Note: the PDK is modified. The flow below ran on IHP SG13G2 with a modified .lib file, in which the cells' delays, pin capacitances and power were randomly rescaled. The results are therefore not those of the original IHP SG13G2. The other PDK files (.lef, .gds, wire RC) are unchanged.

### config.mk
export PLATFORM = ihp-sg13g2
export DESIGN_NAME = multi_grant_selector
export DESIGN_NICKNAME = d
export VERILOG_FILES = /design/src/rtl/multi_grant_selector_pkg.sv /design/src/rtl/onehot_to_index.sv /design/src/rtl/multi_grant_selector.sv
export SDC_FILE = /design/constraint.sdc
export NUM_CORES = 1
export LEC_CHECK = 0
export BUFFER_PORTS_ARGS = -buffer_cell sg13g2_buf_4
export CORE_MARGIN = 20
export CORE_UTILIZATION = 45
export CTS_BUF_LIST = sg13g2_buf_8 sg13g2_buf_16
export CTS_CLUSTER_DIAMETER = 40
export DETAILED_ROUTE_END_ITERATION = 8
export LIB_FILES = /design/modified/sg13g2_stdcell_typ_1p20V_25C.lib
export PLACE_DENSITY = 0.81
export REMOVE_ABC_BUFFERS = 1
export SKIP_LAST_GASP = 1
export SLEW_MARGIN = 20
export SYNTH_ARGS = -nofsm -noshare
export SYNTH_HDL_FRONTEND = slang
export SYNTH_SLANG_ARGS = --single-unit
### constraint.sdc
create_clock -name clock -period 8.3 [get_ports clock]
set_input_delay 1.66 -clock clock [delete_from_list [all_inputs] [get_ports clock]]
set_output_delay 1.66 -clock clock [all_outputs]
set_load 0.02 [all_outputs]
### src/rtl/multi_grant_selector_pkg.sv
// Shared definitions for the free-list grant selector: machine sizes and helpers.
package multi_grant_selector_pkg;

   // Grants handed out per cycle (superscalar width)
   localparam int unsigned N                = 3;
   // Physical register file size and its index width
   localparam int unsigned PHYS_REG_SZ_R10K = 64;
   localparam int unsigned PHYS_REG_ID_BITS = $clog2(PHYS_REG_SZ_R10K);

   typedef logic [PHYS_REG_ID_BITS-1:0] PHYS_REG_IDX;

   // Index width for a vector of the given width; never narrower than one bit
   function automatic int unsigned index_bits(input int unsigned width);
      return (width > 1) ? $clog2(width) : 1;
   endfunction

endpackage

### src/rtl/onehot_to_index.sv
// One-hot to binary encoder built as an OR of the positions of all set bits.
// Exact for one-hot input; all-zero input encodes to 0.
module onehot_to_index
   import multi_grant_selector_pkg::*;
#(
   parameter int unsigned WIDTH    = PHYS_REG_SZ_R10K,
   parameter int unsigned IDX_BITS = index_bits(WIDTH)
) (
   input  logic [WIDTH-1:0]    onehot,
   output logic [IDX_BITS-1:0] index
);

   // OR together the position of every set bit
   always_comb begin
      index = '0;
      for (int unsigned i = 0; i < WIDTH; i++) begin
         if (onehot[i]) begin
            index = index | IDX_BITS'(i);
         end
      end
   end

endmodule

### src/rtl/multi_grant_selector.sv
// Picks up to REQS set bits of req, lowest index first, and reports each pick as a
// one-hot grant and a binary index. Index and valid are also registered once.
module multi_grant_selector
   import multi_grant_selector_pkg::*;
#(
   parameter int unsigned WIDTH    = PHYS_REG_SZ_R10K,
   parameter int unsigned REQS     = N,
   // Derived from WIDTH; not meant to be overridden
   parameter int unsigned IDX_BITS = index_bits(WIDTH)
) (
   input  logic                           clock,
   input  logic                           reset,
   input  logic [WIDTH-1:0]               req,
   output logic [WIDTH-1:0]               gnt,
   output logic [REQS-1:0][WIDTH-1:0]     gnt_bus,
   output logic [REQS-1:0][IDX_BITS-1:0]  gnt_idx,
   output logic [REQS-1:0]                gnt_valid,
   output logic                           empty,
   output logic [REQS-1:0][IDX_BITS-1:0]  gnt_idx_q,
   output logic [REQS-1:0]                gnt_valid_q
);

   if (REQS < 1 || REQS > WIDTH) begin : g_bad_params
      $error("multi_grant_selector: REQS must be in 1..WIDTH");
   end

   // Requests still unclaimed when entering each stage
   logic [REQS-1:0][WIDTH-1:0] remaining;

   assign remaining[0] = req;

   for (genvar k = 0; k < REQS; k++) begin : g_stage
      // Isolate the lowest set bit of what earlier stages left over
      assign gnt_bus[k]   = remaining[k] & (~remaining[k] + WIDTH'(1));
      assign gnt_valid[k] = |gnt_bus[k];

      if (k < REQS - 1) begin : g_pass
         assign remaining[k+1] = remaining[k] & ~gnt_bus[k];
      end

      onehot_to_index #(
         .WIDTH    (WIDTH),
         .IDX_BITS (IDX_BITS)
      ) u_enc (
         .onehot (gnt_bus[k]),
         .index  (gnt_idx[k])
      );
   end

   // Merge all slot grants into one vector
   always_comb begin
      gnt = '0;
      for (int unsigned k = 0; k < REQS; k++) begin
         gnt = gnt | gnt_bus[k];
      end
   end

   assign empty = ~|req;

   // Register index and valid every cycle for timing-critical consumers
   always_ff @(posedge clock) begin
      if (reset) begin
         gnt_idx_q   <= '0;
         gnt_valid_q <= '0;
      end else begin
         gnt_idx_q   <= gnt_idx;
         gnt_valid_q <= gnt_valid;
      end
   end

endmodule

### ihp-sg13g2_excerpts/config.mk
# Some lines of ihp-sg13g2/config.mk
# The design's config.mk overrides what is set with ?=.
export DONT_USE_CELLS += \
sg13g2_lgcp_1 \
sg13g2_sighold \
sg13g2_slgcp_1 \
sg13g2_dfrbp_2
export IO_PLACER_V ?= Metal2
export IO_PLACER_H ?= Metal3
export CORE_MARGIN ?= 17.5
export PLACE_DENSITY ?= 0.65
export MIN_ROUTING_LAYER    ?= Metal2
export MAX_ROUTING_LAYER    ?= Metal5
### ihp-sg13g2_excerpts/tech.lef
# Some lines of ihp-sg13g2/lef/sg13g2_tech.lef
LAYER Metal2
  TYPE ROUTING ;
  DIRECTION VERTICAL ;
  PITCH 0.48 ;
  WIDTH 0.20 ;
END Metal2
LAYER Metal3
  TYPE ROUTING ;
  DIRECTION HORIZONTAL ;
  PITCH 0.42 ;
  WIDTH 0.20 ;
END Metal3
LAYER Metal4
  TYPE ROUTING ;
  DIRECTION VERTICAL ;
  PITCH 0.48 ;
  WIDTH 0.20 ;
END Metal4
LAYER Metal5
  TYPE ROUTING ;
  DIRECTION HORIZONTAL ;
  PITCH 0.42 ;
  WIDTH 0.20 ;
END Metal5
# Some lines of ihp-sg13g2/lef/sg13g2_stdcell.lef
SITE CoreSite
  CLASS CORE ;
  SIZE 0.48 BY 3.78 ;
END CoreSite
### ihp-sg13g2_excerpts/setRC.tcl
# Some lines of ihp-sg13g2/setRC.tcl
# Resistance in kohm and capacitance in pF, per um of wire. Final timing uses extracted values instead.
set_layer_rc -layer Metal2 -resistance 2.53519E-03 -capacitance 1.69121E-04
set_layer_rc -layer Metal3 -resistance 1.54329E-03 -capacitance 1.82832E-04
set_layer_rc -layer Metal4 -resistance 6.31424E-04 -capacitance 1.66454E-04
set_layer_rc -layer Metal5 -resistance 6.84051E-04 -capacitance 8.57431E-05
set_wire_rc -signal -resistance 2.07259E-03 -capacitance 1.73072E-04
set_wire_rc -clock -resistance 2.48603E-03 -capacitance 1.44812E-04
### ihp-sg13g2_excerpts/modified/cells.lib
/* modified .lib (not the original values) */
/* Excerpt of the modified library that the flow read. Cells: for some kinds of gate, the type with
   the most total area after synthesis of the first run. It also covers part of the worst setup path
   after layout of the first run. Some of that path's arcs have their delay table, with only the
   index points near the path's slews and loads. Where several tables fit an arc's edges, the
   slowest sets its delay; tables that set no delay on this path are left out. Further tables are
   examples, with their first few index points only. Other cells, attributes and tables are omitted.
   */
/* /design/modified/sg13g2_stdcell_typ_1p20V_25C.lib (modified) */
library (sg13g2_stdcell_typ_1p20V_25C) {
  delay_model : table_lookup;
  capacitive_load_unit (1,pf);
  leakage_power_unit : "1pW";
  time_unit : "1ns";
  voltage_unit : "1V";
  nom_voltage : 1.2;
  power_lut_template (POWER_7x7ds1) {
    variable_1 : input_transition_time;
    variable_2 : total_output_net_capacitance;
  }
  lu_table_template (TIMING_DELAY_7x7ds1) {
    variable_1 : input_net_transition;
    variable_2 : total_output_net_capacitance;
  }
  cell (sg13g2_a21oi_1) {
    area : 9.072;
    cell_leakage_power : 62.9624;
    pin (Y) {
      direction : "output";
      function : "!((A1*A2)+B1)";
    }
    pin (A1) {
      direction : "input";
      capacitance : 0.00253169;
      rise_capacitance : 0.00250817;
      fall_capacitance : 0.00255521;
    }
    pin (A2) {
      direction : "input";
      capacitance : 0.00256157;
      rise_capacitance : 0.00260049;
      fall_capacitance : 0.00252265;
    }
    pin (B1) {
      direction : "input";
      capacitance : 0.00241776;
      rise_capacitance : 0.00247699;
      fall_capacitance : 0.00235854;
    }
  }
  cell (sg13g2_a221oi_1) {
    area : 14.5152;
    pin (Y) {
      direction : "output";
      function : "!((A1*A2)+(B1*B2)+C1)";
      timing () {
        related_pin : "A1";
        timing_sense : negative_unate;
        timing_type : combinational;
        when : "(A2 * !B1 * !B2 * !C1)";
        cell_fall (TIMING_DELAY_7x7ds1) {
          index_1 ("0.0966, 0.174");
          index_2 ("0.001, 0.0234, 0.039");
          values ( \
            "0.0961738, 0.212875, 0.285153", \
            "0.122891, 0.255223, 0.330246" \
          );
        }
      }
    }
    pin (A1) {
      direction : "input";
      capacitance : 0.0024919;
      rise_capacitance : 0.00247065;
      fall_capacitance : 0.00251315;
    }
    pin (A2) {
      direction : "input";
      capacitance : 0.00252207;
      rise_capacitance : 0.00256264;
      fall_capacitance : 0.00248152;
    }
    pin (B1) {
      direction : "input";
      capacitance : 0.00245661;
      rise_capacitance : 0.00244962;
      fall_capacitance : 0.00246359;
    }
    pin (B2) {
      direction : "input";
      capacitance : 0.0025373;
      rise_capacitance : 0.00259161;
      fall_capacitance : 0.00248299;
    }
    pin (C1) {
      direction : "input";
      capacitance : 0.00239896;
      rise_capacitance : 0.00246403;
      fall_capacitance : 0.00233388;
    }
  }
  cell (sg13g2_and2_1) {
    area : 9.072;
    cell_leakage_power : 89.4465;
    pin (X) {
      direction : "output";
      function : "(A*B)";
      timing () {
        related_pin : "A";
        timing_sense : positive_unate;
        timing_type : combinational;
        cell_rise (TIMING_DELAY_7x7ds1) {
          index_1 ("0.0186, 0.0966");
          index_2 ("0.001, 0.0234, 0.039");
          values ( \
            "0.053701, 0.109416, 0.144816", \
            "0.0797746, 0.136278, 0.171616" \
          );
        }
      }
    }
    pin (A) {
      direction : "input";
      capacitance : 0.00221203;
      rise_capacitance : 0.0022136;
      fall_capacitance : 0.00221044;
    }
    pin (B) {
      direction : "input";
      capacitance : 0.00220642;
      rise_capacitance : 0.00225286;
      fall_capacitance : 0.00215998;
    }
  }
  cell (sg13g2_buf_1) {
    area : 7.2576;
    cell_leakage_power : 102.595;
    pin (X) {
      direction : "output";
      function : "A";
      internal_power () {
        related_pin : "A";
        rise_power (POWER_7x7ds1) {
          index_1 ("0.0186, 0.0966");
          index_2 ("0.001, 0.0234");
          values ( \
            "0.00451439, 0.00483829", \
            "0.00430001, 0.0045655" \
          );
        }
      }
    }
    pin (A) {
      direction : "input";
      capacitance : 0.00190125;
      rise_capacitance : 0.00192589;
      fall_capacitance : 0.0018766;
    }
  }
  cell (sg13g2_buf_4) {
    area : 14.5152;
    pin (X) {
      direction : "output";
      function : "A";
      timing () {
        related_pin : "A";
        timing_sense : positive_unate;
        timing_type : combinational;
        cell_rise (TIMING_DELAY_7x7ds1) {
          index_1 ("0.0186, 0.0966, 0.174");
          index_2 ("0.001, 0.0936");
          values ( \
            "0.0659023, 0.136219", \
            "0.104683, 0.176099", \
            "0.132124, 0.205841" \
          );
        }
      }
    }
    pin (A) {
      direction : "input";
      capacitance : 0.00310981;
      rise_capacitance : 0.00324173;
      fall_capacitance : 0.00297789;
    }
  }
  cell (sg13g2_dfrbpq_1) {
    area : 48.9888;
    cell_leakage_power : 296.099;
    pin (Q) {
      direction : "output";
      function : "IQ";
      timing () {
        related_pin : "CLK";
        timing_sense : non_unate;
        timing_type : rising_edge;
        cell_rise (TIMING_DELAY_7x7ds1) {
          index_1 ("0.0186, 0.0966, 0.174");
          index_2 ("0.001, 0.0234");
          values ( \
            "0.101603, 0.144011", \
            "0.126024, 0.168806", \
            "0.142709, 0.185413" \
          );
        }
      }
    }
    pin (CLK) {
      direction : "input";
      capacitance : 0.00227114;
      rise_capacitance : 0.00243487;
      fall_capacitance : 0.00208012;
    }
    pin (D) {
      direction : "input";
      capacitance : 0.00116409;
      rise_capacitance : 0.00115581;
      fall_capacitance : 0.00117237;
    }
    pin (RESET_B) {
      direction : "input";
      capacitance : 0.00417106;
      rise_capacitance : 0.0041792;
      fall_capacitance : 0.00416427;
    }
    ff (IQ,IQN) {
      clear : "RESET_B'";
      clocked_on : "CLK";
      next_state : "D";
    }
  }
  cell (sg13g2_inv_1) {
    area : 5.4432;
    cell_leakage_power : 39.692;
    pin (Y) {
      direction : "output";
      function : "!(A)";
      timing () {
        related_pin : "A";
        timing_sense : negative_unate;
        timing_type : combinational;
        cell_rise (TIMING_DELAY_7x7ds1) {
          index_1 ("0.0186, 0.0966, 0.174");
          index_2 ("0.001, 0.0234");
          values ( \
            "0.0166574, 0.0687665", \
            "0.0322651, 0.103177", \
            "0.040062, 0.130434" \
          );
        }
      }
    }
    pin (A) {
      direction : "input";
      capacitance : 0.00266673;
      rise_capacitance : 0.00271486;
      fall_capacitance : 0.00261861;
    }
  }
  cell (sg13g2_mux2_1) {
    area : 18.144;
    cell_leakage_power : 128.096;
    pin (X) {
      direction : "output";
      function : "(!S*A0)+(S*A1)";
      timing () {
        related_pin : "A0";
        timing_sense : positive_unate;
        timing_type : combinational;
        cell_rise (TIMING_DELAY_7x7ds1) {
          index_1 ("0.0186, 0.0966");
          index_2 ("0.001, 0.0234, 0.039");
          values ( \
            "0.049768, 0.0942547, 0.122218", \
            "0.0721395, 0.116836, 0.14486" \
          );
        }
      }
    }
    pin (A0) {
      direction : "input";
      capacitance : 0.00280836;
      rise_capacitance : 0.00285124;
      fall_capacitance : 0.00276546;
    }
    pin (A1) {
      direction : "input";
      capacitance : 0.00291346;
      rise_capacitance : 0.00295617;
      fall_capacitance : 0.00287074;
    }
    pin (S) {
      direction : "input";
      capacitance : 0.00510081;
      rise_capacitance : 0.00514756;
      fall_capacitance : 0.00505407;
    }
  }
  cell (sg13g2_nand2_1) {
    area : 7.2576;
    cell_leakage_power : 47.9349;
    pin (Y) {
      direction : "output";
      function : "!(A*B)";
    }
    pin (A) {
      direction : "input";
      capacitance : 0.00328996;
      rise_capacitance : 0.00333751;
      fall_capacitance : 0.00324241;
    }
    pin (B) {
      direction : "input";
      capacitance : 0.00339506;
      rise_capacitance : 0.00352947;
      fall_capacitance : 0.00326063;
    }
  }
  cell (sg13g2_nand4_1) {
    area : 10.8864;
    pin (Y) {
      direction : "output";
      function : "!(A*B*C*D)";
      timing () {
        related_pin : "B";
        timing_sense : negative_unate;
        timing_type : combinational;
        cell_fall (TIMING_DELAY_7x7ds1) {
          index_1 ("0.0966, 0.174");
          index_2 ("0.039, 0.0648, 0.108");
          values ( \
            "0.476908, 0.716601, 1.11611", \
            "0.513811, 0.753316, 1.15349" \
          );
        }
      }
    }
    pin (A) {
      direction : "input";
      capacitance : 0.00327297;
      rise_capacitance : 0.00330882;
      fall_capacitance : 0.00323712;
    }
    pin (B) {
      direction : "input";
      capacitance : 0.00343179;
      rise_capacitance : 0.00354196;
      fall_capacitance : 0.00332161;
    }
    pin (C) {
      direction : "input";
      capacitance : 0.00345314;
      rise_capacitance : 0.0035778;
      fall_capacitance : 0.00332848;
    }
    pin (D) {
      direction : "input";
      capacitance : 0.00341925;
      rise_capacitance : 0.00355825;
      fall_capacitance : 0.00328026;
    }
  }
  cell (sg13g2_nor2_1) {
    area : 7.2576;
    cell_leakage_power : 78.7773;
    pin (Y) {
      direction : "output";
      function : "!(A+B)";
      internal_power () {
        related_pin : "B";
        rise_power (POWER_7x7ds1) {
          index_1 ("0.0186, 0.0966");
          index_2 ("0.001, 0.0234");
          values ( \
            "0.00163174, 0.00193694", \
            "0.00157081, 0.00175191" \
          );
        }
      }
    }
    pin (A) {
      direction : "input";
      capacitance : 0.00264539;
      rise_capacitance : 0.0026206;
      fall_capacitance : 0.00267019;
    }
    pin (B) {
      direction : "input";
      capacitance : 0.00253958;
      rise_capacitance : 0.00260371;
      fall_capacitance : 0.00247545;
    }
  }
  cell (sg13g2_nor2_2) {
    area : 10.8864;
    pin (Y) {
      direction : "output";
      function : "!(A+B)";
      timing () {
        related_pin : "A";
        timing_sense : negative_unate;
        timing_type : combinational;
        cell_rise (TIMING_DELAY_7x7ds1) {
          index_1 ("0.174, 0.3294, 0.6408, 1.263");
          index_2 ("0.001, 0.0234, 0.039, 0.0648");
          values ( \
            "0.0596723, 0.128584, 0.16766, 0.228939", \
            "0.070913, 0.158786, 0.20373, 0.270414", \
            "0.0828432, 0.202922, 0.260102, 0.339354", \
            "0.098768, 0.260866, 0.337609, 0.440951" \
          );
        }
      }
    }
    pin (A) {
      direction : "input";
      capacitance : 0.00504889;
      rise_capacitance : 0.00500911;
      fall_capacitance : 0.00508866;
    }
    pin (B) {
      direction : "input";
      capacitance : 0.00487576;
      rise_capacitance : 0.00500347;
      fall_capacitance : 0.00474803;
    }
  }
  cell (sg13g2_nor3_1) {
    area : 9.072;
    pin (Y) {
      direction : "output";
      function : "!(A+B+C)";
      timing () {
        related_pin : "B";
        timing_sense : negative_unate;
        timing_type : combinational;
        cell_rise (TIMING_DELAY_7x7ds1) {
          index_1 ("0.3294, 0.6408");
          index_2 ("0.0234, 0.039, 0.0648");
          values ( \
            "0.300181, 0.412648, 0.594458", \
            "0.367888, 0.49191, 0.681548" \
          );
        }
      }
    }
    pin (A) {
      direction : "input";
      capacitance : 0.00261955;
      rise_capacitance : 0.00258401;
      fall_capacitance : 0.00265508;
    }
    pin (B) {
      direction : "input";
      capacitance : 0.00262937;
      rise_capacitance : 0.00262101;
      fall_capacitance : 0.00263774;
    }
    pin (C) {
      direction : "input";
      capacitance : 0.00252192;
      rise_capacitance : 0.00258928;
      fall_capacitance : 0.00245457;
    }
  }
  cell (sg13g2_nor4_1) {
    area : 10.8864;
    pin (Y) {
      direction : "output";
      function : "!(A+B+C+D)";
      timing () {
        related_pin : "A";
        timing_sense : negative_unate;
        timing_type : combinational;
        cell_rise (TIMING_DELAY_7x7ds1) {
          index_1 ("0.0186, 0.0966");
          index_2 ("0.001, 0.0234, 0.039");
          values ( \
            "0.092696, 0.306082, 0.452776", \
            "0.112929, 0.326938, 0.474004" \
          );
        }
      }
    }
    pin (A) {
      direction : "input";
      capacitance : 0.00259847;
      rise_capacitance : 0.00256859;
      fall_capacitance : 0.00262835;
    }
    pin (B) {
      direction : "input";
      capacitance : 0.00261261;
      rise_capacitance : 0.00260467;
      fall_capacitance : 0.00262054;
    }
    pin (C) {
      direction : "input";
      capacitance : 0.00258593;
      rise_capacitance : 0.00259797;
      fall_capacitance : 0.00257388;
    }
    pin (D) {
      direction : "input";
      capacitance : 0.00246435;
      rise_capacitance : 0.00254428;
      fall_capacitance : 0.00238444;
    }
  }
  cell (sg13g2_o21ai_1) {
    area : 9.072;
    cell_leakage_power : 81.0496;
    pin (Y) {
      direction : "output";
      function : "!((A1+A2)*B1)";
      timing () {
        related_pin : "A1";
        timing_sense : negative_unate;
        timing_type : combinational;
        cell_rise (TIMING_DELAY_7x7ds1) {
          index_1 ("0.0186, 0.0966");
          index_2 ("0.001, 0.0234");
          values ( \
            "0.0735256, 0.24599", \
            "0.104883, 0.281635" \
          );
        }
      }
      internal_power () {
        related_pin : "B1";
        rise_power (POWER_7x7ds1) {
          index_1 ("0.0186, 0.0966");
          index_2 ("0.001, 0.0234");
          values ( \
            "0.00163983, 0.00213711", \
            "0.00149133, 0.00190857" \
          );
        }
      }
    }
    pin (A1) {
      direction : "input";
      capacitance : 0.00421444;
      rise_capacitance : 0.00433023;
      fall_capacitance : 0.00409865;
    }
    pin (A2) {
      direction : "input";
      capacitance : 0.00417575;
      rise_capacitance : 0.00440942;
      fall_capacitance : 0.00394207;
    }
    pin (B1) {
      direction : "input";
      capacitance : 0.00401204;
      rise_capacitance : 0.00412453;
      fall_capacitance : 0.00389955;
    }
  }
  cell (sg13g2_or3_1) {
    area : 12.7008;
    cell_leakage_power : 101.196;
    pin (X) {
      direction : "output";
      function : "(A+B+C)";
      timing () {
        related_pin : "A";
        timing_sense : positive_unate;
        timing_type : combinational;
        cell_rise (TIMING_DELAY_7x7ds1) {
          index_1 ("0.0186, 0.0966, 0.174");
          index_2 ("0.001, 0.0234");
          values ( \
            "0.0761766, 0.155992", \
            "0.124422, 0.204703", \
            "0.157222, 0.238792" \
          );
        }
      }
    }
    pin (A) {
      direction : "input";
      capacitance : 0.00212727;
      rise_capacitance : 0.00213594;
      fall_capacitance : 0.0021186;
    }
    pin (B) {
      direction : "input";
      capacitance : 0.00207266;
      rise_capacitance : 0.00210279;
      fall_capacitance : 0.00204252;
    }
    pin (C) {
      direction : "input";
      capacitance : 0.00197053;
      rise_capacitance : 0.0020495;
      fall_capacitance : 0.00189156;
    }
  }
  cell (sg13g2_tiehi) {
    area : 7.2576;
    cell_leakage_power : 42.9689;
    pin (L_HI) {
      direction : "output";
      function : "1";
    }
  }
  cell (sg13g2_xnor2_1) {
    area : 14.5152;
    cell_leakage_power : 130.494;
    pin (Y) {
      direction : "output";
      function : "!(A^B)";
      timing () {
        related_pin : "A";
        timing_sense : non_unate;
        timing_type : combinational;
        cell_rise (TIMING_DELAY_7x7ds1) {
          index_1 ("0.0186, 0.0966");
          index_2 ("0.001, 0.0234, 0.039");
          values ( \
            "0.0598357, 0.205057, 0.303982", \
            "0.0901316, 0.240441, 0.339767" \
          );
        }
      }
    }
    pin (A) {
      direction : "input";
      capacitance : 0.00601532;
      rise_capacitance : 0.00605083;
      fall_capacitance : 0.0059798;
    }
    pin (B) {
      direction : "input";
      capacitance : 0.00544449;
      rise_capacitance : 0.00546728;
      fall_capacitance : 0.0054217;
    }
  }
}
# results with the modified .lib
Cells and area after synthesis of the first run, for the excerpt's cell types
- instances and area (cell type ; number ; area of all instances (um^2)):
    nor2_1 ; 178 ; 1291.9
    buf_1 ; 163 ; 1183.0
    o21ai_1 ; 127 ; 1152.1
    nand2_1 ; 148 ; 1074.1
    dfrbpq_1 ; 21 ; 1028.8
    nor4_1 ; 95 ; 1034.2
    nor3_1 ; 93 ; 843.7
    a21oi_1 ; 86 ; 780.2
    and2_1 ; 74 ; 671.3
    or3_1 ; 47 ; 596.9
    inv_1 ; 103 ; 560.6
    nand4_1 ; 50 ; 544.3
    a221oi_1 ; 35 ; 508.0
    buf_4 ; 34 ; 493.5
    xnor2_1 ; 22 ; 319.3
    mux2_1 ; 8 ; 145.2
    nor2_2 ; 2 ; 21.8
    tiehi ; 1 ; 7.3
    other types (20) ; 423 ; 4935.5
    all cells ; 1710 ; 17191.8

Cell delays on the worst setup path of the routed design of the first run
With extracted wires. A load is pins plus wire; the timer also models wire resistance, so a delay can differ from the table's value at that load.
- path kind: input to output
- input arrival: 1.6600 ns
- arcs (cell type ; arc ; transitions ; input wire delay (ns) ; input transition (ns) ; load capacitance (pF) ; arc delay (ns) ; output arrival (ns)):
    buf_4 ; A -> X ; fall -> fall ; 0.0000 ; 0.0001 ; 0.0290 ; 0.0676 ; 1.7277
    nor4_1 ; A -> Y ; fall -> rise ; 0.0005 ; 0.0327 ; 0.0159 ; 0.2379 ; 1.9661
    buf_1 ; A -> X ; rise -> rise ; 0.0004 ; 0.2496 ; 0.0296 ; 0.1892 ; 2.1556
    nand4_1 ; B -> Y ; rise -> fall ; 0.0005 ; 0.1187 ; 0.0426 ; 0.5198 ; 2.6759
    nor3_1 ; B -> Y ; fall -> rise ; 0.0016 ; 0.5697 ; 0.0297 ; 0.4012 ; 3.0788
    a21oi_1 ; A2 -> Y ; rise -> fall ; 0.0005 ; 0.3544 ; 0.0100 ; 0.1981 ; 3.2774
    nor3_1 ; C -> Y ; fall -> rise ; 0.0001 ; 0.1261 ; 0.0186 ; 0.2010 ; 3.4784
    nand3_1 ; B -> Y ; rise -> fall ; 0.0002 ; 0.2149 ; 0.0450 ; 0.4735 ; 3.9521
    a21o_1 ; B1 -> X ; fall -> fall ; 0.0014 ; 0.4640 ; 0.0066 ; 0.2414 ; 4.1949
    a221oi_1 ; A1 -> Y ; fall -> rise ; 0.0000 ; 0.0531 ; 0.0178 ; 0.2978 ; 4.4928
    nand3_1 ; C -> Y ; rise -> fall ; 0.0004 ; 0.3131 ; 0.0409 ; 0.4739 ; 4.9670
    nor2_2 ; A -> Y ; fall -> rise ; 0.0004 ; 0.4309 ; 0.0263 ; 0.1820 ; 5.1495
    a221oi_1 ; A1 -> Y ; rise -> fall ; 0.0000 ; 0.1379 ; 0.0320 ; 0.2757 ; 5.4252
    nand2_1 ; B -> Y ; fall -> rise ; 0.0005 ; 0.2722 ; 0.0061 ; 0.1248 ; 5.5506
    buf_4 ; A -> X ; rise -> rise ; 0.0001 ; 0.0943 ; 0.0234 ; 0.1207 ; 5.6713
- arrival time: 5.6717 ns
- data required time: 6.6400 ns
- path slack: 0.9683 ns

# results with the modified .lib
==> flow_metrics.py, run 1 <==
metrics = {
    "sta": {
        "slew_viol_final": 0,
        "hold_ws_ns": 1.65,
        "setup_viol": 0,
        "max_freq_mhz": 136,
        "drv_fanout": 0,
        "rsz0062_at_grt": "no",
        "finalHoldViolations": 0,
        "worst_pin_slew_ns": 0.583,
        "fin_setup_tns_ns": 0,
        "finalCritPeriodShare_pct": 88.3,
        "layout_setup_ws_ns": 0.968,
        "period_minus_slack_ns": 7.33,
        "max-slew-margin-rel_pct": 76.8,
    },
    "placement": {
        "io_buffers": 361,
        "hpwl_mm": 60.9,
        "dp.cells": 1943,
        "globalplace.congestion": 0.649,
        "dp_slack_ns": 1.18,
    },
    "synthesis": {
        "ys_seq_elements": 21,
        "synth_comb_area_leader": "simple AND/OR/NAND/NOR gates",
        "synth_ff_type": "dfrbpq_1",
        "synth_compound_area_share_pct": 20.4,
        "synth_cell_types": 38,
        "synth-seq-area-share_pct": 5.98,
        "ys.warnings.count": 1,
        "syn_area_per_cell_um2": 10.1,
        "syn_area_mm2": 0.0172,
        "synth_cells": 1710,
        "synthMuxAreaShare_pct": 0.844,
        "synth_xor_area_share_pct": 2.45,
        "synth_simple_gate_area_share_pct": 52.5,
    },
    "setup_path": {
        "end_kind": "output port",
        "crit_type": "in2out",
        "slowest_stage": "nand4_1",
        "cpPeakStageDelay_ns": 0.52,
        "crit_required_ns": 6.64,
        "critical_path.cell_chain": "buf_4 > nor4_1 > buf_1 > nand4_1 > nor3_1 > a21oi_1 > nor3_1 > nand3_1 > a21o_1 > a221oi_1 > nand3_1 > nor2_2 > a221oi_1 > nand2_1 > buf_4",
        "cp-start-kind": "input pin",
        "critPathArrivalTime_ns": 5.67,
        "crit_fanout": 8,
    },
    "worst_hold_path": {
        "hp-class": "in2reg",
    },
    "cells_and_area": {
        "synthToLayoutAreaGrowth_pct": 22.8,
        "nets": 2016,
        "drive_above_1_share_pct": 21.0,
        "antenna_cells": 0,
        "final_common_cell": "buf_4",
        "nFillCells": 2286,
        "fin_cells": 1951,
        "final_cell_mix": "buf_4, nor2_1, nand2_1",
    },
    "flow_run": {
        "max_cap_violations": 0,
    },
    "drt": {
        "remaining_drc_errors": 0,
        "post_drt_via_cell_ratio": 7.34,
        "wl_per_cell_um": 35.5,
        "drt_pass1_iterations": 5,
        "drt-total-wl_mm": 69.2,
        "num_vias": 14300,
        "ant_nets": 0,
        "drt_iter0_markers": 1796,
    },
    "clock_network": {
        "cts_tree": "built",
        "clkSlewWorstSetupHoldPaths_ns": 0.02,
        "cts_hold_repair.buffers": 0,
        "cts_setup_buffers": 0,
        "cts.path.max_buffers": 2,
        "cts-resized-gates": 0,
        "cts.sinks": 21,
        "root_buffer": "buf_8",
        "htreeDepth": 2,
        "cts_buffers": 5,
    },
    "grt": {
        "antenna_found_initial": 0,
        "grt_max_degree": 9,
        "grt_pass1_vias": 12700,
        "grt_pass1_wl_mm": 98.2,
        "grt_overflow": 0,
        "grt_usage_pct": 15.6,
    },
    "power": {
        "p_leak_nw": 877,
        "power.density_mw_per_mm2": 18.9,
        "ir_worst_vdd_uv": 841,
    },
    "die": {
        "io-pin-count": 365,
        "coreArea_mm2": 0.0376,
        "start_util_pct": 45.8,
        "die_w_um": 235,
        "die_h_um": 235,
        "rows": 51,
        "n_tap_cell": 0,
        "die_area_mm2": 0.0554,
    },
    "run_status": {
        "status": "complete, no violations",
    },
}
[synthesized netlist by cell type (all sizes together) (7+ instances only)]
| cell | number | area (um^2) |
|---|---|---|
| a21o | 37 | 470 |
| xor2 | 7 | 102 |
| or2 | 29 | 263 |
| nand2b | 23 | 209 |
| nor2 | 180 | 1310 |
| buf | 270 | 2480 |
| o21ai | 127 | 1150 |
| nand4 | 50 | 544 |
| nand2 | 153 | 1130 |
| inv | 103 | 561 |
| and4 | 18 | 261 |
| or4 | 26 | 377 |
| and3 | 26 | 330 |
| nor2b | 21 | 194 |
| a21oi | 99 | 969 |
| or3 | 47 | 597 |
| mux2 | 8 | 145 |
| nor3 | 102 | 991 |
| nand3 | 66 | 599 |
| dfrbpq | 21 | 1030 |
| xnor2 | 22 | 319 |
| nand3b | 17 | 216 |
| a22oi | 38 | 412 |
| and2 | 74 | 671 |
| a221oi | 35 | 508 |
| nor4 | 109 | 1340 |
[metal layers]
layer   wire length [um]  global-route usage [%]
Metal3             31500                    24.7
Metal2             28500                    37.0
Metal5               395                  0.0942
Metal4              8820                    2.19
[critical path, delay by kind of cell]
kind                   cells  cell delay, ns
AND/OR/NAND/NOR            8            2.60
buffers and inverters      3            0.38
AO/OA/AOI/OAI              4            1.02
[report_power, final]
| part | internal (mW) | switching [mW] |
|---|---|---|
| Sequential | 0.135 | 0.000936 |
| Clock | 0.0358 | 0.0252 |
| Combinational | 0.0664 | 0.134 |
| Total | 0.238 | 0.160 |
[layout make-up]
type	instances	area (um^2)	share of cell area [%]
tie	24	174	0.825
timing repair buffer	481	6110	28.9
clock inverter	3	16.3	0.0773
multi-input combinational	1314	13100	62.1
clock buffer	5	118	0.558
inverter	103	561	2.65
sequential	21	1030	4.87
[sequential cells by signal, summed over array words and instances, names as in the netlist]
name         count
gnt_valid_q      3
gnt_idx_q       18
[logic make-up (layout without fill, tap and decap cells)]
logic type,Yosys count,after routing
AOI/OAI and AO/OA,336,336
xor gates and xnor gates,29,29
other,2,24
buffers and inverters,373,592
muxes,8,8
DFF,21,21
and+or+nand+nor,941,941
[final timing paths]
check / slack (ns) / cells past startpoint / to / startpoint
worst max-delay path: 0.97 / 15 / gnt_idx[15] / req[14]
worst min-delay path: 1.65 / 2 / gnt_valid_q[2] / reset
[stage by stage]
stage / utilization (%) / area (um^2) / total power [mW]
floorplan: - / 14900 / 0.230
global placement: 55.9 / 21000 / 0.326
detailed placement: 55.9 / 21000 / 0.330
CTS: 56.2 / 21100 / 0.390
global route: 56.2 / 21100 / 0.415
finish: 56.2 / 21100 / 0.398
(Power assumes the default switching activity.)
==> run 2: changes to the inputs <==
--- a/config.mk
+++ b/config.mk
@@ -8,7 +8,6 @@
 export BUFFER_PORTS_ARGS = -buffer_cell sg13g2_buf_4
 export CORE_MARGIN = 20
 export CORE_UTILIZATION = 45
-export CTS_BUF_LIST = sg13g2_buf_8 sg13g2_buf_16
 export CTS_CLUSTER_DIAMETER = 40
 export DETAILED_ROUTE_END_ITERATION = 8
 export LIB_FILES = /design/modified/sg13g2_stdcell_typ_1p20V_25C.lib
# results with the modified .lib
==> flow_metrics.py, run 2 (synthesis gave the netlist of run 1 again) <==
metrics = {
    "run_status": {
        "status": "complete, no violations",
    },
    "power": {
        "ir_worst_vdd_uv": 815,
        "p_total_uw": 403,
        "swShare_pct": 39.7,
        "p_leak_nw": 877,
        "p_clk_share_pct": 16.5,
        "p_sw_uw": 160,
        "seqPwrFrac_pct": 33.8,
        "power.internal_uw": 242,
        "pwr-share-comb_pct": 49.7,
        "power.density_mw_per_mm2": 19.1,
    },
    "sta": {
        "drv_fanout": 0,
        "max_freq_mhz": 136,
        "fin_setup_tns_ns": 0,
        "worst_pin_slew_ns": 0.554,
        "max-slew-margin-rel_pct": 77.9,
        "finalCritPeriodShare_pct": 88.4,
        "finalHoldViolations": 0,
        "rsz0062_at_grt": "no",
        "slew_viol_final": 0,
        "period_minus_slack_ns": 7.34,
        "setup_viol": 0,
    },
    "clock_network": {
        "cts_tree": "built",
        "root_buffer": "buf_8",
        "htreeDepth": 2,
        "cts_setup_buffers": 0,
        "cts.sinks": 21,
        "cts-resized-gates": 0,
        "clkSlewWorstSetupHoldPaths_ns": 0.02,
        "cts.path.max_buffers": 2,
        "cts_hold_repair.buffers": 0,
        "cts_buffers": 5,
    },
    "drt": {
        "remaining_drc_errors": 0,
        "drt_iter0_markers": 1916,
        "drt_pass1_iterations": 5,
        "post_drt_via_cell_ratio": 7.34,
        "num_vias": 14300,
        "drt-total-wl_mm": 69.1,
        "ant_nets": 0,
        "wl_per_cell_um": 35.4,
    },
    "grt": {
        "grt_pass1_vias": 12700,
        "grt_overflow": 0,
        "antenna_found_initial": 0,
        "grt_pass1_wl_mm": 98.2,
        "grt_usage_pct": 15.6,
        "grt_max_degree": 9,
    },
    "cells_and_area": {
        "fin_cells": 1951,
        "post-route-util_pct": 56.2,
        "final_cell_mix": "buf_4, nor2_1, nand2_1",
        "multi_input_area_mm2": 0.0131,
        "final_common_cell": "buf_4",
        "regMostFlops": "gnt_idx_q",
        "nFillCells": 2285,
        "synthToLayoutAreaGrowth_pct": 22.9,
        "seq_area_mm2": 0.00103,
        "largest_reg_flops": 18,
        "antenna_cells": 0,
        "largest_registers": "gnt_idx_q (18), gnt_valid_q (3)",
        "nets": 2016,
        "drive_above_1_share_pct": 21.2,
        "fin_area_mm2": 0.0211,
    },
    "flow_run": {
        "max_cap_violations": 0,
    },
    "die": {
        "rows": 51,
        "n_tap_cell": 0,
        "die_w_um": 235,
        "io-pin-count": 365,
        "die_area_mm2": 0.0554,
        "coreArea_mm2": 0.0376,
        "die_h_um": 235,
        "start_util_pct": 45.8,
    },
    "setup_path": {
        "startpoint": "req[14]",
        "crit_fanout": 8,
        "critPathArrivalTime_ns": 5.68,
        "crit_type": "in2out",
        "cp-start-kind": "input pin",
        "end_kind": "output port",
        "crit_required_ns": 6.64,
    },
    "placement": {
        "dp.cells": 1943,
        "io_buffers": 361,
        "globalplace.congestion": 0.649,
        "hpwl_mm": 60.9,
        "placed_area_mm2": 0.0210,
    },
    "worst_hold_path": {
        "hp-start": "reset",
        "hp-class": "in2reg",
    },
}
==> run 2: changes by cell type in the layout (fill, tap and decap cells not counted) <==
cell,delta
buf_2,+3
inv_1,-3
==> run 2: per-layer routing <==
layer | part of all wire, % | wire length (um) | vias to the layer above | track usage [%]
Metal2 | 41 | 28600 | 6578 | 37.0
Metal1 | - | - | 6407 | -
Metal4 | 13 | 8760 | 68 | 2.19
Metal3 | 45 | 31300 | 1268 | 24.7
Metal5 | 0.64 | 444 | - | 0.0942
==> run 2: power groups by stage <==
stage	Combinational [mW]	Clock, mW	Sequential [mW]
2_1_floorplan	0.0900	0	0.140
3_3_place_gp	0.189	0	0.137
3_5_place_dp	0.193	0	0.137
4_1_cts	0.193	0.0656	0.136
5_1_grt	0.214	0.0696	0.137
6_report	0.200	0.0664	0.136
==> run 2: worst paths after layout <==
check,depth (start not counted),endpoint
worst max-delay path,15,gnt_idx[15]
worst min-delay path,2,gnt_valid_q[2]
==> run 2: area by class of cell <==
cell class,count,share of cell area [%]
Timing Repair Buffer,481,28.9
Inverter,103,2.65
Multi-Input combinational cell,1314,62.1
Clock buffer,8,0.687
Sequential cell,21,4.87
Tie cell,24,0.824
==> run 2: metrics by stage <==
stage,hold slack (ns),setup slack [ns]
floorplan,1.70,1.28
global placement,1.78,1.39
detailed placement,1.78,1.18
CTS,1.65,1.15
global route,1.66,0.715
finish,1.65,0.964
==> run 2: worst max-delay path, stage by stage <==
cell and delay (ns):
buf_4 0.07, nor4_1 0.24, buf_1 0.19, nand4_1 0.51
nor3_1 0.40, a21oi_1 0.20, nor3_1 0.19, nand3_1 0.46
a21o_1 0.24, a221oi_1 0.31, nand3_1 0.48, nor2_2 0.18
a221oi_1 0.28, nand2_1 0.14, buf_4 0.13
==> run 3: changes to the inputs <==
--- a/config.mk
+++ b/config.mk
@@ -5,13 +5,14 @@
 export SDC_FILE = /design/constraint.sdc
 export NUM_CORES = 1
 export LEC_CHECK = 0
+export ABC_AREA = 1
 export BUFFER_PORTS_ARGS = -buffer_cell sg13g2_buf_4
 export CORE_MARGIN = 20
-export CORE_UTILIZATION = 45
+export CORE_UTILIZATION = 35
 export CTS_CLUSTER_DIAMETER = 40
 export DETAILED_ROUTE_END_ITERATION = 8
 export LIB_FILES = /design/modified/sg13g2_stdcell_typ_1p20V_25C.lib
-export PLACE_DENSITY = 0.81
+export PLACE_DENSITY = 0.73
 export REMOVE_ABC_BUFFERS = 1
 export SKIP_LAST_GASP = 1
 export SLEW_MARGIN = 20
==> constraint.sdc (replaced) <==
create_clock -name clock -period 9.5 [get_ports clock]
set_input_delay 1.9 -clock clock [delete_from_list [all_inputs] [get_ports clock]]
set_output_delay 1.9 -clock clock [all_outputs]
set_load 0.02 [all_outputs]
# results with the modified .lib
==> flow_metrics.py, run 3 <==
metrics = {
    "sta": {
        "slew_viol_final": 0,
        "finalHoldViolations": 0,
        "finalCritPeriodShare_pct": 91.9,
        "worst_pin_slew_ns": 0.566,
        "drv_fanout": 0,
        "max_freq_mhz": 115,
        "max-slew-margin-rel_pct": 77.4,
        "period_minus_slack_ns": 8.73,
        "setup_viol": 0,
        "fin_setup_tns_ns": 0,
        "rsz0062_at_grt": "no",
    },
    "drt": {
        "wl_metal2_mm": 21.7,
        "remaining_drc_errors": 0,
        "drt_iter0_markers": 602,
        "metal3_length_mm": 20.8,
        "num_vias": 8872,
        "drt-total-wl_mm": 44.1,
        "ant_nets": 0,
        "wl_metal4_mm": 1.64,
        "post_drt_via_cell_ratio": 5.53,
        "highest_layer": "Metal5",
        "wl_per_cell_um": 27.5,
        "drt_pass1_iterations": 5,
    },
    "cells_and_area": {
        "final_common_cell": "inv_1",
        "nets": 1668,
        "largest_registers": "gnt_idx_q (18), gnt_valid_q (3)",
        "fin_cells": 1603,
        "synthToLayoutAreaGrowth_pct": 49.3,
        "final_cell_mix": "inv_1, buf_4, nor2_1",
        "antenna_cells": 0,
        "drive_above_1_share_pct": 29.0,
        "regMostFlops": "gnt_idx_q",
        "largest_reg_flops": 18,
    },
    "setup_path": {
        "crit_type": "in2out",
        "crit_fanout": 6,
        "cp-start-kind": "input pin",
        "crit_required_ns": 7.60,
        "cpPeakStageDelay_ns": 0.44,
        "worst_path_most_repeated_cell": "inv_1",
        "slowest_stage": "nor4_1",
        "end_kind": "output port",
        "critPathArrivalTime_ns": 6.83,
    },
    "synthesis": {
        "ys_top_cells_by_count": "inv_1, nor2_1, nor3_1",
        "synth_cell_types": 30,
        "synth_simple_gate_area_share_pct": 65.6,
        "syn_area_per_cell_um2": 8.75,
        "synth_cells": 1234,
        "synth_ff_type": "dfrbpq_1",
        "ys.warnings.count": 1,
        "synth_compound_area_share_pct": 2.02,
        "ys_seq_elements": 21,
        "synth_comb_area_leader": "simple AND/OR/NAND/NOR gates",
        "synth_area_leaders": "nor2_1, inv_1, nor3_1, nor4_1, dfrbpq_1",
        "synth_xor_area_share_pct": 0,
        "synth.top_cell.area_share_pct": 20.8,
        "yosysTopAreaCell": "nor2_1",
        "synthMuxAreaShare_pct": 0,
        "synthMostInstantiatedCell": "inv_1",
        "synth-seq-area-share_pct": 9.53,
        "syn_area_mm2": 0.0108,
    },
    "power": {
        "pwr-share-comb_pct": 36.5,
        "power.density_mw_per_mm2": 17.0,
        "swShare_pct": 30.8,
        "seqPwrFrac_pct": 43.0,
        "p_sw_uw": 84.3,
        "p_leak_nw": 741,
        "power.internal_uw": 189,
        "ir_worst_vdd_uv": 445,
        "p_clk_share_pct": 20.5,
    },
    "die": {
        "start_util_pct": 36.2,
        "n_tap_cell": 0,
        "die_area_mm2": 0.0465,
        "die_h_um": 216,
        "io-pin-count": 365,
        "die_w_um": 216,
        "rows": 45,
        "coreArea_mm2": 0.0298,
    },
    "grt": {
        "grt_overflow": 0,
        "grt_pass1_vias": 8559,
        "antenna_found_initial": 0,
        "grt_max_degree": 8,
        "grt_pass1_wl_mm": 63.6,
        "grt_usage_pct": 12.2,
    },
    "clock_network": {
        "cts.path.max_buffers": 2,
        "cts_hold_repair.buffers": 0,
        "root_buffer": "buf_8",
        "htreeDepth": 2,
        "cts-resized-gates": 0,
        "clkSlewWorstSetupHoldPaths_ns": 0.02,
        "cts_setup_buffers": 0,
        "cts_tree": "built",
        "cts_buffers": 5,
        "cts.sinks": 21,
    },
    "worst_hold_path": {
        "hp-class": "in2reg",
    },
    "placement": {
        "dp.cells": 1595,
        "globalplace.congestion": 0.642,
        "hpwl_mm": 40.5,
        "io_buffers": 361,
    },
    "flow_run": {
        "max_cap_violations": 0,
    },
    "run_status": {
        "status": "complete, no violations",
    },
}
[run 3: critical path: cells and delay by family]
kind                   cells  cell delay [ns]
AND/OR/NAND/NOR           28             3.56
buffers and inverters     23             1.40
[run 3: power by group through the flow]
stage	Clock (mW)	Combinational, mW	Sequential, mW
floorplan	0	0.0485	0.121
global placement	0	0.0978	0.119
detailed placement	0	0.0990	0.119
CTS	0.0580	0.0993	0.118
global route	0.0625	0.111	0.118
finish	0.0562	0.100	0.118
[run 3: logic make-up (layout without fill, tap and decap cells)]
| logic type | Yosys count | after routing |
|---|---|---|
| AOI/OAI and AO/OA | 24 | 24 |
| buffers and inverters | 423 | 770 |
| other | 2 | 24 |
| DFF | 21 | 21 |
| and+or+nand+nor | 764 | 764 |
[run 3: per-stage QoR]
stage	power [mW]	area (um^2)	setup WS [ns]	util (%)	hold WS (ns)
6_report	0.274	16100	0.767	54.1	1.92
4_1_cts	0.275	16100	0.793	54.1	1.91
5_1_grt	0.292	16100	0.0211	54.1	1.92
2_1_floorplan	0.169	10700	1.89	-	1.94
3_3_place_gp	0.216	16000	0.901	53.6	2.04
3_5_place_dp	0.218	16000	0.818	53.6	2.04
[run 3: layout make-up]
type	count	area, um^2
tie	24	174
clock buffer	8	145
sequential	21	1030
multi-input combinational	788	7300
timing repair buffer	363	5250
fill	1923	13700
inverter	399	2220
[run 3: metal layers]
| metal | global-route usage, % | up-vias |
|---|---|---|
| Metal1 | - | 4539 |
| Metal2 | 29.9 | 4040 |
| Metal3 | 20.0 | 291 |
| Metal4 | 0 | 2 |
| Metal5 | 0 | - |
[run 3: worst paths after layout]
check  slack (ns)  cells after the start    from             end
max          0.77                     51  req[1]     gnt_idx[15]
min          1.92                      2   reset  gnt_valid_q[0]
